<file path="src/rtl/guitar_pkg.sv">
// Shared definitions for the strum-driven note scheduler: note codes,
// scheduler states and the note-switch encoder.
package guitar_pkg;

    localparam logic [2:0] NOTE_A       = 3'd0;
    localparam logic [2:0] NOTE_B       = 3'd1;
    localparam logic [2:0] NOTE_C       = 3'd2;
    localparam logic [2:0] NOTE_D       = 3'd3;
    localparam logic [2:0] NOTE_E       = 3'd4;
    localparam logic [2:0] NOTE_F       = 3'd5;
    localparam logic [2:0] NOTE_G       = 3'd6;
    localparam logic [2:0] NOTE_DEFAULT = NOTE_G;

    typedef enum logic [1:0] {
        ST_IDLE = 2'd0,
        ST_PLAY = 2'd1,
        ST_GAP  = 2'd2
    } state_t;

    // One-hot switch vector (bit 6 = A .. bit 0 = G) to note code.
    // Anything that is not exactly one-hot falls back to G.
    function automatic logic [2:0] encode_note(input logic [6:0] sel);
        logic [2:0] code;
        case (sel)
            7'b1000000: code = NOTE_A;
            7'b0100000: code = NOTE_B;
            7'b0010000: code = NOTE_C;
            7'b0001000: code = NOTE_D;
            7'b0000100: code = NOTE_E;
            7'b0000010: code = NOTE_F;
            7'b0000001: code = NOTE_G;
            default:    code = NOTE_DEFAULT;
        endcase
        return code;
    endfunction

endpackage

</file>
<file path="src/rtl/note_fifo.sv">
// Small synchronous FIFO holding queued note codes. A push is accepted
// when there is room or when a pop happens on the same edge; clear wins
// over both and empties the queue.
module note_fifo #(
    parameter int DEPTH = 4,
    parameter int WIDTH = 3
) (
    input  logic                       clk,
    input  logic                       rst_n,
    input  logic                       clear,
    input  logic                       push,
    input  logic                       pop,
    input  logic [WIDTH-1:0]           din,
    output logic [WIDTH-1:0]           dout,
    output logic                       full,
    output logic                       empty,
    output logic [$clog2(DEPTH):0]     count
);

    localparam int PTR_W = $clog2(DEPTH);
    localparam int CNT_W = PTR_W + 1;

    logic [WIDTH-1:0] mem_q [DEPTH];
    logic [WIDTH-1:0] mem_d [DEPTH];
    logic [PTR_W-1:0] wr_ptr_q, wr_ptr_d;
    logic [PTR_W-1:0] rd_ptr_q, rd_ptr_d;
    logic [CNT_W-1:0] count_q, count_d;
    logic             push_ok;
    logic             pop_ok;

    assign full  = (count_q == CNT_W'(DEPTH));
    assign empty = (count_q == '0);
    assign count = count_q;
    assign dout  = mem_q[rd_ptr_q];

    // Next pointers, occupancy and storage; pointers wrap since DEPTH is a power of two.
    always_comb begin
        pop_ok   = pop && !empty && !clear;
        push_ok  = push && !clear && (!full || pop_ok);
        mem_d    = mem_q;
        wr_ptr_d = wr_ptr_q;
        rd_ptr_d = rd_ptr_q;
        count_d  = count_q;
        if (clear) begin
            wr_ptr_d = '0;
            rd_ptr_d = '0;
            count_d  = '0;
        end else begin
            if (push_ok) begin
                mem_d[wr_ptr_q] = din;
                wr_ptr_d        = wr_ptr_q + PTR_W'(1);
            end
            if (pop_ok) begin
                rd_ptr_d = rd_ptr_q + PTR_W'(1);
            end
            case ({push_ok, pop_ok})
                2'b10:   count_d = count_q + CNT_W'(1);
                2'b01:   count_d = count_q - CNT_W'(1);
                default: count_d = count_q;
            endcase
        end
    end

    // Control state with asynchronous reset.
    always_ff @(posedge clk or negedge rst_n) begin
        if (!rst_n) begin
            wr_ptr_q <= '0;
            rd_ptr_q <= '0;
            count_q  <= '0;
        end else begin
            wr_ptr_q <= wr_ptr_d;
            rd_ptr_q <= rd_ptr_d;
            count_q  <= count_d;
        end
    end

    // Entry storage; contents are only meaningful while counted, so no reset.
    always_ff @(posedge clk) begin
        mem_q <= mem_d;
    end

endmodule

</file>
<file path="src/rtl/note_scheduler.sv">
// Strum-driven note scheduler: queues encoded notes and plays each one
// for SUSTAIN_CYCLES clocks, separated by GAP_CYCLES silent clocks.
module note_scheduler
    import guitar_pkg::*;
#(
    parameter int SUSTAIN_CYCLES = 6_250_000,
    parameter int GAP_CYCLES     = 250_000,
    parameter int DEPTH          = 4
) (
    input  logic                   clk,
    input  logic                   rst_n,
    input  logic                   strum_edge,
    input  logic [6:0]             note_sel,
    input  logic                   flush,
    output logic [2:0]             note_code,
    output logic                   tone_en,
    output logic                   busy,
    output logic [$clog2(DEPTH):0] queue_count,
    output logic                   dropped
);

    localparam int MAX_CYC   = (SUSTAIN_CYCLES > GAP_CYCLES) ? SUSTAIN_CYCLES : GAP_CYCLES;
    localparam int TIMER_W   = ($clog2(MAX_CYC) < 1) ? 1 : $clog2(MAX_CYC);
    localparam logic [TIMER_W-1:0] SUSTAIN_LOAD = TIMER_W'(SUSTAIN_CYCLES - 1);
    localparam logic [TIMER_W-1:0] GAP_LOAD     = TIMER_W'(GAP_CYCLES - 1);

    state_t               state_q, state_d;
    logic [TIMER_W-1:0]   timer_q, timer_d;
    logic [2:0]           note_code_q, note_code_d;
    logic                 dropped_q, dropped_d;
    logic                 pop;
    logic                 push;
    logic [2:0]           head_code;
    logic                 fifo_full;
    logic                 fifo_empty;

    // A flush discards any strum arriving with it.
    assign push = strum_edge && !flush;

    note_fifo #(
        .DEPTH (DEPTH),
        .WIDTH (3)
    ) u_fifo (
        .clk   (clk),
        .rst_n (rst_n),
        .clear (flush),
        .push  (push),
        .pop   (pop),
        .din   (encode_note(note_sel)),
        .dout  (head_code),
        .full  (fifo_full),
        .empty (fifo_empty),
        .count (queue_count)
    );

    assign note_code = note_code_q;
    assign tone_en   = (state_q == ST_PLAY);
    assign busy      = (state_q != ST_IDLE);
    assign dropped   = dropped_q;

    // Next state, timer, pop decision and drop detection.
    always_comb begin
        state_d     = state_q;
        timer_d     = timer_q;
        note_code_d = note_code_q;
        pop         = 1'b0;
        if (flush) begin
            state_d = ST_IDLE;
            timer_d = '0;
        end else begin
            case (state_q)
                ST_IDLE: begin
                    if (!fifo_empty) begin
                        pop         = 1'b1;
                        note_code_d = head_code;
                        timer_d     = SUSTAIN_LOAD;
                        state_d     = ST_PLAY;
                    end
                end
                ST_PLAY: begin
                    if (timer_q == '0) begin
                        timer_d = GAP_LOAD;
                        state_d = ST_GAP;
                    end else begin
                        timer_d = timer_q - TIMER_W'(1);
                    end
                end
                ST_GAP: begin
                    if (timer_q == '0) begin
                        if (!fifo_empty) begin
                            pop         = 1'b1;
                            note_code_d = head_code;
                            timer_d     = SUSTAIN_LOAD;
                            state_d     = ST_PLAY;
                        end else begin
                            state_d = ST_IDLE;
                        end
                    end else begin
                        timer_d = timer_q - TIMER_W'(1);
                    end
                end
                default: begin
                    state_d = ST_IDLE;
                    timer_d = '0;
                end
            endcase
        end
        // A pop on the same edge makes room, so only a full queue without pop drops.
        dropped_d = push && fifo_full && !pop;
    end

    // State register with asynchronous active-low reset.
    always_ff @(posedge clk or negedge rst_n) begin
        if (!rst_n) begin
            state_q     <= ST_IDLE;
            timer_q     <= '0;
            note_code_q <= NOTE_A;
            dropped_q   <= 1'b0;
        end else begin
            state_q     <= state_d;
            timer_q     <= timer_d;
            note_code_q <= note_code_d;
            dropped_q   <= dropped_d;
        end
    end

endmodule
</file>
<file path="config.mk">
export PLATFORM = ihp-sg13g2
export DESIGN_NAME = note_scheduler
export DESIGN_NICKNAME = d
export VERILOG_FILES = /design/src/rtl/guitar_pkg.sv /design/src/rtl/note_fifo.sv /design/src/rtl/note_scheduler.sv
export SDC_FILE = /design/constraint.sdc
export NUM_CORES = 1
export LEC_CHECK = 0
export BUFFER_PORTS_ARGS = -buffer_cell sg13g2_buf_2
export CAP_MARGIN = 10
export CELL_PAD_IN_SITES_DETAIL_PLACEMENT = 0
export CELL_PAD_IN_SITES_GLOBAL_PLACEMENT = 1
export CORE_MARGIN = 17
export CORE_UTILIZATION = 52
export DETAILED_ROUTE_END_ITERATION = 16
export PLACE_DENSITY = 0.95
export SYNTH_ARGS = -nofsm -noshare
export SYNTH_HDL_FRONTEND = slang
export SYNTH_HIERARCHICAL = 1
export SYNTH_SLANG_ARGS = --single-unit
</file>
<file path="constraint.sdc">
create_clock -name clk -period 4.3 [get_ports clk]
set_clock_uncertainty 0.05 [all_clocks]
set_input_delay 0.645 -clock clk [delete_from_list [all_inputs] [get_ports clk]]
set_output_delay 0.645 -clock clk [all_outputs]
set_load 0.005 [all_outputs]
</file>
After elaboration in Yosys (flattened, before gate mapping):

Cells that the tools add are included.
W data, S select, Z words.

* flip-flop bits (word level): 48
* input port bits: 11
* output and inout port bits: 9
* logic and storage cells: 92

* add/sub/neg operators: 5
* $lt $le $gt $ge: 3
* equality and inequality tests: 15
* mux-type cells: 31
* bitwise gates (word level): 3
* reduce and logical (&&, ||, !) cells: 24

Operator list (number)
* $mux W23: 4
* $pmux W23 S3: 1
* $logic_not A23 Y1: 1
* $sub A23 B1 Y23 const B: 1
* $mux W3: 6
* $pmux W3 S6: 1
* $mux W2: 8
* $bwmux W12: 1
* $pmux W3 S2: 2
* $logic_and A1 B1 Y1: 8
* $reduce_bool A2 Y1: 4
* $eq A7 B2 Y1 const B: 1
* $eq A7 B3 Y1 const B: 1
* $eq A7 B4 Y1 const B: 1
* $eq A7 B5 Y1 const B: 1
* $eq A7 B6 Y1 const B: 1
* $eq A7 B7 Y1 const B: 1
* $bmux W3 S2: 1
* $demux W3 S2: 1
* $ge A3 B3 Y1 const B: 2
* $ne A3 B3 Y1 const B: 2
* $not A2 Y3: 2
* $pmux W2 S3: 1
* $reduce_and A3 Y1: 2
* 18 further kinds: 27

Depth between registers and ports, before layout:

Gate-level depths: netlist of the first run.

* depth after elaboration: 12
* mapped depth: 13
* mapped depth without buffers: 10

Hierarchy:

The synthesis of the first run kept the hierarchy.

Modules (own cells, without submodules)
* note_scheduler: instances 1, cells an instance 219, area an instance 3196.6 um2
* note_fifo: instances 1, cells an instance 90, area an instance 1828.8 um2

Worst setup path before layout of the first run:

No wires, ideal clock.

* path type: register -> register
* start: reg timer_q[0]
* end: reg u_fifo/mem_q[10] (netlist bit)
* library setup time: 0.122 ns
* arrival: 1.835 ns
* path slack: 2.293 ns
* cell stages (with the launch flop): 14
* buffers on the path: 3
* clock period less this slack: 2.007 ns
* cell sequence: dfrbpq_1 -> nor4_2 -> nand4_1 -> buf_4 -> nor2_2 -> o21ai_1 -> buf_4 -> or2_1 -> buf_2 -> inv_1 -> nor2b_1 -> a21o_1 -> nor4_2 -> mux2_1

* word-level cells in the longest chain between the ends: 9

RTL lines
* from (decl): line note_scheduler.sv:28 `logic [TIMER_W-1:0] timer_q, timer_d;`
* from (signal assigned): line note_scheduler.sv:121 `timer_q <= timer_d;`
* $logic_not A23 Y1: line note_scheduler.sv:89 `if (timer_q == '0) begin`
* $mux W1: line note_scheduler.sv:89
* $pmux W1 S2: line note_scheduler.sv:71 `case (state_q)`
* $mux W1: line note_scheduler.sv:67 `if (flush) begin`
* named net pop: line note_scheduler.sv:31 `logic pop;`
* $logic_and A1 B1 Y1 (2 in series): line note_fifo.sv:38 `pop_ok = pop && !empty && !clear;`
* $logic_or A1 B1 Y1: line note_fifo.sv:39 `push_ok = push && !clear && (!full || pop_ok);`
* $logic_and A1 B1 Y1: line note_fifo.sv:39
* $reduce_and A2 Y1 (no source line)
* to (signal assigned): line note_fifo.sv:79 `mem_q <= mem_d;`
* to (decl): line note_fifo.sv:23 `logic [WIDTH-1:0] mem_q [DEPTH];`

The timed path passes the listed nets, and every way through them passes these cells.
A chain may end at the register's enable or synchronous reset.

Final worst setup path of the first run:

* start: reg timer_q[0]
* end: reg u_fifo/mem_q[11] (netlist bit)

The elaborated chain is that of the path after synthesis.

==> impl_summary.txt, run 1 <==
----------------------------------------------------
[Place]
  Last weighted congestion value of the routability-driven placer ... 0.5009
  Half-perimeter wire length after placement ... 6.306 mm
  Instance count after placement with tap cells included ... 343
  Post-Place Setup Slack ... 1.884 ns
  Number of buffers inserted by port buffering ... 19

[Critical path]
  RR Endpoint ... u_fifo/mem_q[11]
  Crit start category ... flop
  Buffers and inverters on the worst path ... 1
  Cells on worst reg2reg path ... 10
  Worst reg2reg path startpoint ... timer_q[0]
  Worst path top cell family by delay ... simple AND/OR/NAND/NOR gates
  Delay of the slowest critical-path stage ... 0.45 ns
  Type of the worst setup path ... flop to flop
  Critical-path maximum fanout ... 8
  Crit path DAT ... 2.51 ns
  R2r setup slk ... 1.85 ns
  Crit path top cell by count ... sg13g2_nor4_2
  Critical Path Slowest Stage Cell ... sg13g2_nand4_1
  Worst path required time ... 4.37 ns
  Cell Chain, Critical Path ... nor4_2, nand4_1, nor2_2, o21ai_1, or2_1, inv_1, nor2b_1, a21o_1, nor4_2, mux2_1
  Kind of end point of the critical path ... flop
  Launching instance or port of the critical path ... timer_q[0]

[Power and ir drop]
  Part of the power in the clock network ... 0.169
  Share of power burned in registers ... 0.665
  Power per Cell Area ... 190.0 nW/um^2
  Total internal power ... 802.3 uW
  Final Total Pwr ... 1022 uW
  Share of power burned in combinational logic ... 0.166
  Peak supply drop ... 1483 uV
  Switching power ... 219.9 uW
  Switching share of total power ... 0.2151
  Static Leak ... 0.2645 uW

[STA]
  Final worst slack ... 1.855 ns
  Min Tclk post-route ... 2.445 ns
  Number of max-fanout violations in the final report ... 0
  Worst slew margin relative to its limit ... 0.8282
  Crit share post-route ... 0.5686
  Final hold viol count ... 0
  FMAX ... 0.4090 GHz
  Final setup TNS ... 0 ns
  Endpoints failing setup ... 0
  RSZ-0062 raised after global routing ... false
  Fin. max-slew vios ... 0
  Worst-Margin Slew ... 0.4309 ns

[Drt]
  Count of antenna-violating nets left after detailed routing ... 0
  Overall via count from detail_route ... 2263
  Wire length per cell after detailed routing ... 23.54 um
  Routed wire length ... 8.287 mm
  1st-pass router iterations ... 4
  DRC viols ... 0
  Drt via density ... 6.429
  First-iteration detailed-routing DRC count ... 182

[Die]
  Die X ... 132.3 um
  Number of ports placed on the die boundary ... 20
  Well Taps ... 0
  Chip Height ... 132.3 um
  Initial cell density of the core ... 0.5431
  Die area ... 17510 sq um
  Placement Rows ... 25
  Placeable Area ... 9253 sq um

[Layout]
  Fraction of final layout cells sized beyond drive strength 1 ... 0.09943
  Post-layout nets ... 365
  Syn-to-layout area delta ... 7.076%
  Final cell count without fillers ... 352
  Antenna Cells ... 0
  Layout fillers ... 499

[Synth]
  Number of instances in the synthesized netlist ... 309
  Count of different cell masters after synthesis ... 35
  Area share of the largest cell type after synthesis ... 0.4679
  Cells taking the most area after synthesis ... sg13g2_dfrbpq_1, sg13g2_a21oi_1, sg13g2_mux2_1
  Mapped Avg Cell Area ... 16.27 sq um
  Synthesis-stage register bit count ... 48
  Most instantiated flip-flop cell in the synthesis netlist ... sg13g2_dfrbpq_1
  Mapped Area ... 5026 sq um
  Library cell with the largest summed area after synthesis ... sg13g2_dfrbpq_1
  Most repeated cell in the gate-level netlist after synthesis ... sg13g2_dfrbpq_1
  Most used standard cells in the synthesized netlist ... sg13g2_dfrbpq_1, sg13g2_a21oi_1, sg13g2_o21ai_1, sg13g2_nor2_1, sg13g2_nand2_1
  Post-synthesis sequential area ratio ... 0.4679
  Warning count from the yosys run ... 4

[CTS]
  Maximum count of clock buffers along a single path ... 2
  PostCTS Resize Cnt ... 0
  Num CTS Buffers ... 9
  Setup bufs post-CTS ... 0
  Deepest level of the CTS H-tree ... 3
  Later-pin clock latency in the skew report ... 0.23 ns
  Number of sinks on the clock net ... 48
  TritonCTS clock tree ... built
  Clock-pin slew reported for the worst setup and hold paths after clock tree synthesis ... 0.04 ns
  Number of hold buffers added after CTS ... 0
  Clock root cell ... sg13g2_buf_4

[Hold path]
  Startpoint of the worst hold path ... note_code[0]
  Hold Crit Depth ... 1
  Worst Hold End ... note_code[0]
  Min-delay worst type ... flop to flop

[Job]
  Max-cap violations ... 0

[Global routing]
  Number of global-route vias before repair ... 2316
  Antenna violations before repair ... 0
  Total overflow reported by the global router ... 0
  GR Util All Layers ... 0.06928
  Largest net degree at the start of global routing ... 9
  Wire length of the first global-routing pass ... 13.72 mm

[Run status]
  Result of the run ... finished clean

----------------------------------------------------
cell usage in the layout (no fill, tap or decap):
cell             synthesis  final
sg13g2_o21ai_1          31     31
sg13g2_nor4_2            2      2
sg13g2_nor2b_1           9      9
sg13g2_nor3_1           16     16
sg13g2_nand2_1          24     24
sg13g2_tiehi             1     12
sg13g2_nor2_1           26     26
sg13g2_nor4_1            6      6
sg13g2_and2_1            7      7
sg13g2_buf_4             3      9
sg13g2_and3_1            1      1
sg13g2_a22oi_1          12     12
sg13g2_nand2b_1         10     10
sg13g2_buf_2             1     19
sg13g2_mux4_1            3      3
sg13g2_nand4_1           5      5
sg13g2_nand2_2           1      1
sg13g2_xor2_1            4      4
sg13g2_a221oi_1          3      3
sg13g2_nand3b_1          1      1
sg13g2_mux2_1           16     16
sg13g2_nor2_2            3      3
sg13g2_inv_1            11     11
sg13g2_and4_1            1      1
sg13g2_dfrbpq_1         48     48
sg13g2_or3_1             2      2
sg13g2_xnor2_1           5      5
sg13g2_a21o_1            2      2
sg13g2_buf_1             8     18
sg13g2_nand3_1           3      3
sg13g2_a21oi_1          34     34
sg13g2_inv_2             1      1
sg13g2_or2_1             5      5
sg13g2_or4_1             2      2
power by group through the flow:
| stage | Combinational, uW | Sequential, uW | Clock [uW] |
|---|---|---|---|
| floorplan | 132 | 681 | 0 |
| global placement | 166 | 687 | 0 |
| detailed placement | 168 | 688 | 0 |
| CTS | 169 | 680 | 177 |
| global route | 192 | 684 | 194 |
| finish | 170 | 680 | 172 |
kinds of logic after synthesis:
family | count (synthesis) | share of synthesized area
other cells | 1 | 0.001444
flops | 48 | 0.4679
compound gates | 82 | 0.1570
mux | 19 | 0.08051
xor+xnor | 9 | 0.02600
simple gates | 124 | 0.2224
buf+inv | 26 | 0.04477
metrics by stage:
stage            util  hold slack, ns  cell area [sq um]
2_1_floorplan       -          0.2341               5106
3_3_place_gp   0.5675          0.2562               5251
3_5_place_dp   0.5675          0.2553               5251
4_1_cts        0.5816          0.2693               5382
5_1_grt        0.5816          0.2817               5382
6_report       0.5816          0.2703               5382
sequential cells by signal (all words and copies together) (netlist names):
register / cells
dropped: 1
note_code: 3
state_q: 2
timer_q: 23
u_fifo/count: 3
u_fifo/mem_q: 12
u_fifo/rd_ptr_q: 2
u_fifo/wr_ptr_q: 2
per-layer routing:
metal / vias to the layer above / track usage / wire [um]
Metal5: - / 0.0004119 / 0
Metal4: 0 / 0.004559 / 285
Metal3: 58 / 0.1094 / 3565
Metal2: 993 / 0.1706 / 4436
Metal1: 1212 / - / -
layout make-up:
| cell class | instances | area [sq um] | area share |
|---|---|---|---|
| Multi-Input combinational cell | 234 | 2442 | 0.4538 |
| Sequential cell | 48 | 2351 | 0.4370 |
| Timing Repair Buffer | 37 | 303.0 | 0.05630 |
| Clock buffer | 9 | 130.6 | 0.02428 |
| Tie cell | 12 | 87.09 | 0.01618 |
| Inverter | 12 | 67.13 | 0.01247 |
worst max-delay path by stage:
stage / end / slack (ns) / cells after the start
floorplan: u_fifo/mem_q[10] / 2.29 / 13
global placement: u_fifo/mem_q[10] / 1.99 / 10
detailed placement: u_fifo/mem_q[11] / 1.88 / 10
CTS: u_fifo/mem_q[11] / 1.87 / 10
global route: u_fifo/mem_q[11] / 1.63 / 10
finish: u_fifo/mem_q[11] / 1.85 / 10
Power figures use the tool's default switching activity.
==> run 2, diff against run 1 <==
Settings changed: CORE_UTILIZATION 52 to 49, PLACE_DENSITY 0.95 to 0.91.
Clock period 4.3 ns to 2.4 ns, I/O delays scaled along.
==> run 2 against run 1 <==
Against the previous run:
- first-iteration DRC count shrank 1.6%
- sequential share of layout area is 0.26 points lower
- utilization is 3.5 points lower
- die area up 4.5%
==> impl_summary.txt, run 2 (synthesis gave the netlist of run 1 again) <==
----------------------------------------------------
[Run status]
  Result of the run ... finished clean

[Hold path]
  Min-delay worst type ... flop to flop

[Critical path]
  Cell Chain, Critical Path ... nor4_2, nand4_1, nor2_2, o21ai_1, or2_1, inv_1, nor2b_1, a21o_1, nor4_2, mux2_1
  Kind of end point of the critical path ... flop
  Critical-path maximum fanout ... 8
  Type of the worst setup path ... flop to flop
  Worst path top cell family by delay ... simple AND/OR/NAND/NOR gates
  Crit start category ... flop
  Crit path DAT ... 2.31 ns
  Critical Path Slowest Stage Cell ... sg13g2_nand4_1
  Crit path top cell by count ... sg13g2_nor4_2
  Buffers and inverters on the worst path ... 1
  Delay of the slowest critical-path stage ... 0.25 ns
  Worst path required time ... 2.47 ns

[Drt]
  Overall via count from detail_route ... 2316
  Routed wire length ... 8.266 mm
  DRC viols ... 0
  Count of antenna-violating nets left after detailed routing ... 0
  First-iteration detailed-routing DRC count ... 179
  1st-pass router iterations ... 4
  Drt via density ... 6.524
  Wire length per cell after detailed routing ... 23.28 um

[Global routing]
  Antenna violations before repair ... 0
  GR Util All Layers ... 0.06611
  Total overflow reported by the global router ... 0
  Largest net degree at the start of global routing ... 9
  Wire length of the first global-routing pass ... 13.52 mm
  Number of global-route vias before repair ... 2249

[Job]
  Max-cap violations ... 0

[STA]
  Endpoints failing setup ... 0
  Final setup TNS ... 0 ns
  Worst-Margin Slew ... 0.3818 ns
  Final worst slack ... 0.1608 ns
  Final hold viol count ... 0
  Number of max-fanout violations in the final report ... 0
  Min Tclk post-route ... 2.239 ns
  Worst slew margin relative to its limit ... 0.8477
  Crit share post-route ... 0.9330
  FMAX ... 0.4466 GHz
  Fin. max-slew vios ... 0
  RSZ-0062 raised after global routing ... false

[Layout]
  Max reg flops ... 23
  Commonest cells after routing, fill and taps aside ... sg13g2_dfrbpq_1, sg13g2_a21oi_1, sg13g2_o21ai_1, sg13g2_nor2_1, sg13g2_nand2_1
  Fraction of final layout cells sized beyond drive strength 1 ... 0.1014
  Post-layout nets ... 368
  Largest registers in the final layout ... timer_q: 23 flops, u_fifo/mem_q: 12 flops
  Cell area after layout ... 5414 sq um
  Layout fillers ... 572
  Syn-to-layout area delta ... 7.726%
  Most common cell after layout, fill and taps aside ... sg13g2_dfrbpq_1
  Register with the most flip-flops ... timer_q
  Antenna Cells ... 0
  Final cell count without fillers ... 355

[CTS]
  Number of hold buffers added after CTS ... 0
  Deepest level of the CTS H-tree ... 3
  Setup bufs post-CTS ... 0
  TritonCTS clock tree ... built
  Clock root cell ... sg13g2_buf_4
  Maximum count of clock buffers along a single path ... 2
  PostCTS Resize Cnt ... 0
  Number of sinks on the clock net ... 48
  Later-pin clock latency in the skew report ... 0.23 ns
  Clock-pin slew reported for the worst setup and hold paths after clock tree synthesis ... 0.04 ns
  Num CTS Buffers ... 9

[Place]
  Instance count after placement with tap cells included ... 346
  Area after DPL ... 5273 sq um
  Last weighted congestion value of the routability-driven placer ... 0.4595
  Post-Place Setup Slack ... 0.1977 ns
  Half-perimeter wire length after placement ... 6.361 mm
  Number of buffers inserted by port buffering ... 19

[Die]
  Placeable Area ... 9907 sq um
  Chip Height ... 135.3 um
  Die area ... 18300 sq um
  Initial cell density of the core ... 0.5073
  Well Taps ... 0
  Number of ports placed on the die boundary ... 20
  Die X ... 135.3 um
  Placement Rows ... 26

[Power and ir drop]
  Power per Cell Area ... 339.5 nW/um^2
  Peak supply drop ... 2611 uV
  Final Total Pwr ... 1838 uW
  Static Leak ... 0.3010 uW

----------------------------------------------------
run 2: layer usage:
metal	wire length (um)	GRT usage	up-vias
Metal1	-	-	1226
Metal2	4682	0.1795	1047
Metal3	3361	0.09495	43
Metal4	222	0	0
Metal5	0	0	-
run 2: power by group:
group	internal [uW]	total (uW)	switching, uW
Combinational	130	314	184
Sequential	1180	1220	43.7
Clock	138	305	167
Total	1440	1840	395
run 2: final cells by class:
cell class	count	area [sq um]	share of cell area
Clock buffer	9	130.6	0.02413
Inverter	12	67.13	0.01240
Multi-Input combinational cell	234	2453	0.4531
Sequential cell	48	2351	0.4343
Tie cell	12	87.09	0.01609
Timing Repair Buffer	40	324.8	0.05999
run 2: per-stage QoR:
step / hold slack, ns / utilization
final: 0.2621 / 0.5465
after global routing: 0.2890 / 0.5465
after CTS: 0.2596 / 0.5454
after detailed placement: 0.2468 / 0.5322
after global placement: 0.2487 / 0.5322
after floorplan: 0.2341 / -
run 2: worst paths after layout:
path	start	to	slack, ns	cells past startpoint
worst min-delay path	timer_q[8]	timer_q[8]	0.26	2
worst max-delay path	timer_q[0]	u_fifo/mem_q[10]	0.16	10
worst min register to register	timer_q[8]	timer_q[8]	0.26	2
min in group asynchronous	rst_n	u_fifo/wr_ptr_q[0]	0.34	1
worst max register to register	timer_q[0]	u_fifo/mem_q[10]	0.16	10
max in group asynchronous	rst_n	timer_q[12]	1.44	3
run 2: worst register-to-register path, stage delays in order (launching register included):
cell and delay [ns]:
sg13g2_dfrbpq_1 0.24, sg13g2_nor4_2 0.20, sg13g2_nand4_1 0.25, sg13g2_nor2_2 0.18
sg13g2_o21ai_1 0.20, sg13g2_or2_1 0.21, sg13g2_inv_1 0.15, sg13g2_nor2b_1 0.10
sg13g2_a21o_1 0.16, sg13g2_nor4_2 0.18, sg13g2_mux2_1 0.21
==> run 3, diff against run 2 <==
Settings changed: CORE_UTILIZATION 49 to 52, PLACE_DENSITY 0.91 to 0.95.
Clock period 2.4 ns to 2.79 ns, I/O delays scaled along.
==> run 3 against run 2 <==
Against the previous run:
- first-iteration DRC count is 15% lower
- count of clock-buffer cells in the layout stayed put
- combinational power is 15% lower
- highest routed layer unchanged
==> impl_summary.txt, run 3 (synthesis gave the netlist of run 1 again) <==
----------------------------------------------------
[Drt]
  First-iteration detailed-routing DRC count ... 152
  Routed wire length ... 8.352 mm
  Drt via density ... 6.608
  1st-pass router iterations ... 4
  Overall via count from detail_route ... 2346
  Count of antenna-violating nets left after detailed routing ... 0
  Wire length per cell after detailed routing ... 23.53 um
  DRC viols ... 0

[STA]
  RSZ-0062 raised after global routing ... false
  Min Tclk post-route ... 2.285 ns
  Crit share post-route ... 0.8191
  Number of max-fanout violations in the final report ... 0
  Worst slew margin relative to its limit ... 0.8629
  Worst-Margin Slew ... 0.3437 ns
  Hold WS ... 0.2698 ns
  Final setup TNS ... 0 ns
  Fin. max-slew vios ... 0
  Final hold viol count ... 0
  FMAX ... 0.4376 GHz
  Endpoints failing setup ... 0

[Global routing]
  Number of global-route vias before repair ... 2347
  Antenna violations before repair ... 0
  Largest net degree at the start of global routing ... 9
  Total overflow reported by the global router ... 0
  GR Util All Layers ... 0.07038
  Wire length of the first global-routing pass ... 13.93 mm

[CTS]
  TritonCTS clock tree ... built
  Maximum count of clock buffers along a single path ... 2
  Clock root cell ... sg13g2_buf_4
  Later-pin clock latency in the skew report ... 0.24 ns
  Clock-pin slew reported for the worst setup and hold paths after clock tree synthesis ... 0.04 ns
  Setup bufs post-CTS ... 0
  Number of sinks on the clock net ... 48
  PostCTS Resize Cnt ... 0
  Deepest level of the CTS H-tree ... 3
  Num CTS Buffers ... 9
  Number of hold buffers added after CTS ... 0

[Hold path]
  Min-delay worst type ... flop to flop
  Startpoint of the worst hold path ... note_code[1]

[Job]
  Max-cap violations ... 0

[Critical path]
  Kind of end point of the critical path ... flop
  Type of the worst setup path ... flop to flop
  Launching instance or port of the critical path ... timer_q[0]
  Worst reg2reg path startpoint ... timer_q[0]
  Crit path DAT ... 2.36 ns
  Critical-path maximum fanout ... 8
  Worst path required time ... 2.86 ns
  Crit start category ... flop

[Power and ir drop]
  Static Leak ... 0.2601 uW
  Power per Cell Area ... 292.6 nW/um^2
  Peak supply drop ... 1426 uV

[Place]
  Area after DPL ... 5273 sq um
  Number of buffers inserted by port buffering ... 19
  Half-perimeter wire length after placement ... 6.390 mm
  Last weighted congestion value of the routability-driven placer ... 0.5011

[Die]
  Die area ... 17510 sq um
  Number of ports placed on the die boundary ... 20
  Die X ... 132.3 um
  Placeable Area ... 9253 sq um
  Chip Height ... 132.3 um
  Placement Rows ... 25
  Initial cell density of the core ... 0.5431
  Well Taps ... 0

[Layout]
  Cell area after layout ... 5403 sq um
  Fraction of final layout cells sized beyond drive strength 1 ... 0.09859
  Most common cell after layout, fill and taps aside ... sg13g2_dfrbpq_1
  Commonest cells after routing, fill and taps aside ... sg13g2_dfrbpq_1, sg13g2_a21oi_1, sg13g2_o21ai_1, sg13g2_nor2_1, sg13g2_nand2_1
  Max reg flops ... 23
  Largest registers in the final layout ... timer_q: 23 flops, u_fifo/mem_q: 12 flops
  Register with the most flip-flops ... timer_q
  Syn-to-layout area delta ... 7.509%
  Antenna Cells ... 0
  Post-layout nets ... 368

[Run status]
  Result of the run ... finished clean

----------------------------------------------------
## run 3: where the power goes
part	total (uW)	internal, uW	switching, uW
registers	1050	1010	37.3
logic	267	109	158
clock network	266	119	147
## run 3: area by class of cell
class / instances / area (sq um)
Inverter: 12 / 67.13
Timing Repair Buffer: 40 / 324.8
Sequential cell: 48 / 2351
Fill cell: 511 / 3850
Clock buffer: 9 / 130.6
Tie cell: 12 / 87.09
Multi-Input combinational cell: 234 / 2442
## run 3: worst paths after layout
path / to / slack [ns] / depth (start not counted)
setup reg to reg: u_fifo/mem_q[11] / 0.50 / 11
min in group asynchronous: note_code[0] / 0.32 / 1
setup / recovery: u_fifo/mem_q[11] / 0.50 / 11
max in group asynchronous: timer_q[6] / 1.70 / 4
hold reg to reg: note_code[1] / 0.27 / 1
hold / removal: note_code[1] / 0.27 / 1
## run 3: per-stage QoR
step                      total power, uW  cells  utilization  setup slack [ns]
after floorplan                      1252    320            -            0.7833
after global placement               1317    346       0.5698            0.6552
after detailed placement             1323    346       0.5698            0.5719
after CTS                            1583    355       0.5839            0.5525
after global routing                 1648    355       0.5839            0.3025
final                                1581    355       0.5839            0.5048
## run 3: worst max-delay path, stage by stage, from the launching register on
cell,delay (ns)
sg13g2_dfrbpq_1,0.23
sg13g2_nor4_2,0.31
sg13g2_nand4_1,0.18
sg13g2_buf_1,0.17
sg13g2_nor2_2,0.15
sg13g2_o21ai_1,0.11
sg13g2_or2_1,0.18
sg13g2_inv_1,0.16
sg13g2_nor2b_1,0.10
sg13g2_a21o_1,0.16
sg13g2_nor4_2,0.17
sg13g2_mux2_1,0.20
## run 3: layer usage
| layer | track usage | vias up | routed length (um) |
|---|---|---|---|
| Metal5 | 0 | - | 0 |
| Metal1 | - | 1224 | - |
| Metal4 | 0 | 0 | 157 |
| Metal3 | 0.1039 | 52 | 3628 |
| Metal2 | 0.1880 | 1070 | 4567 |
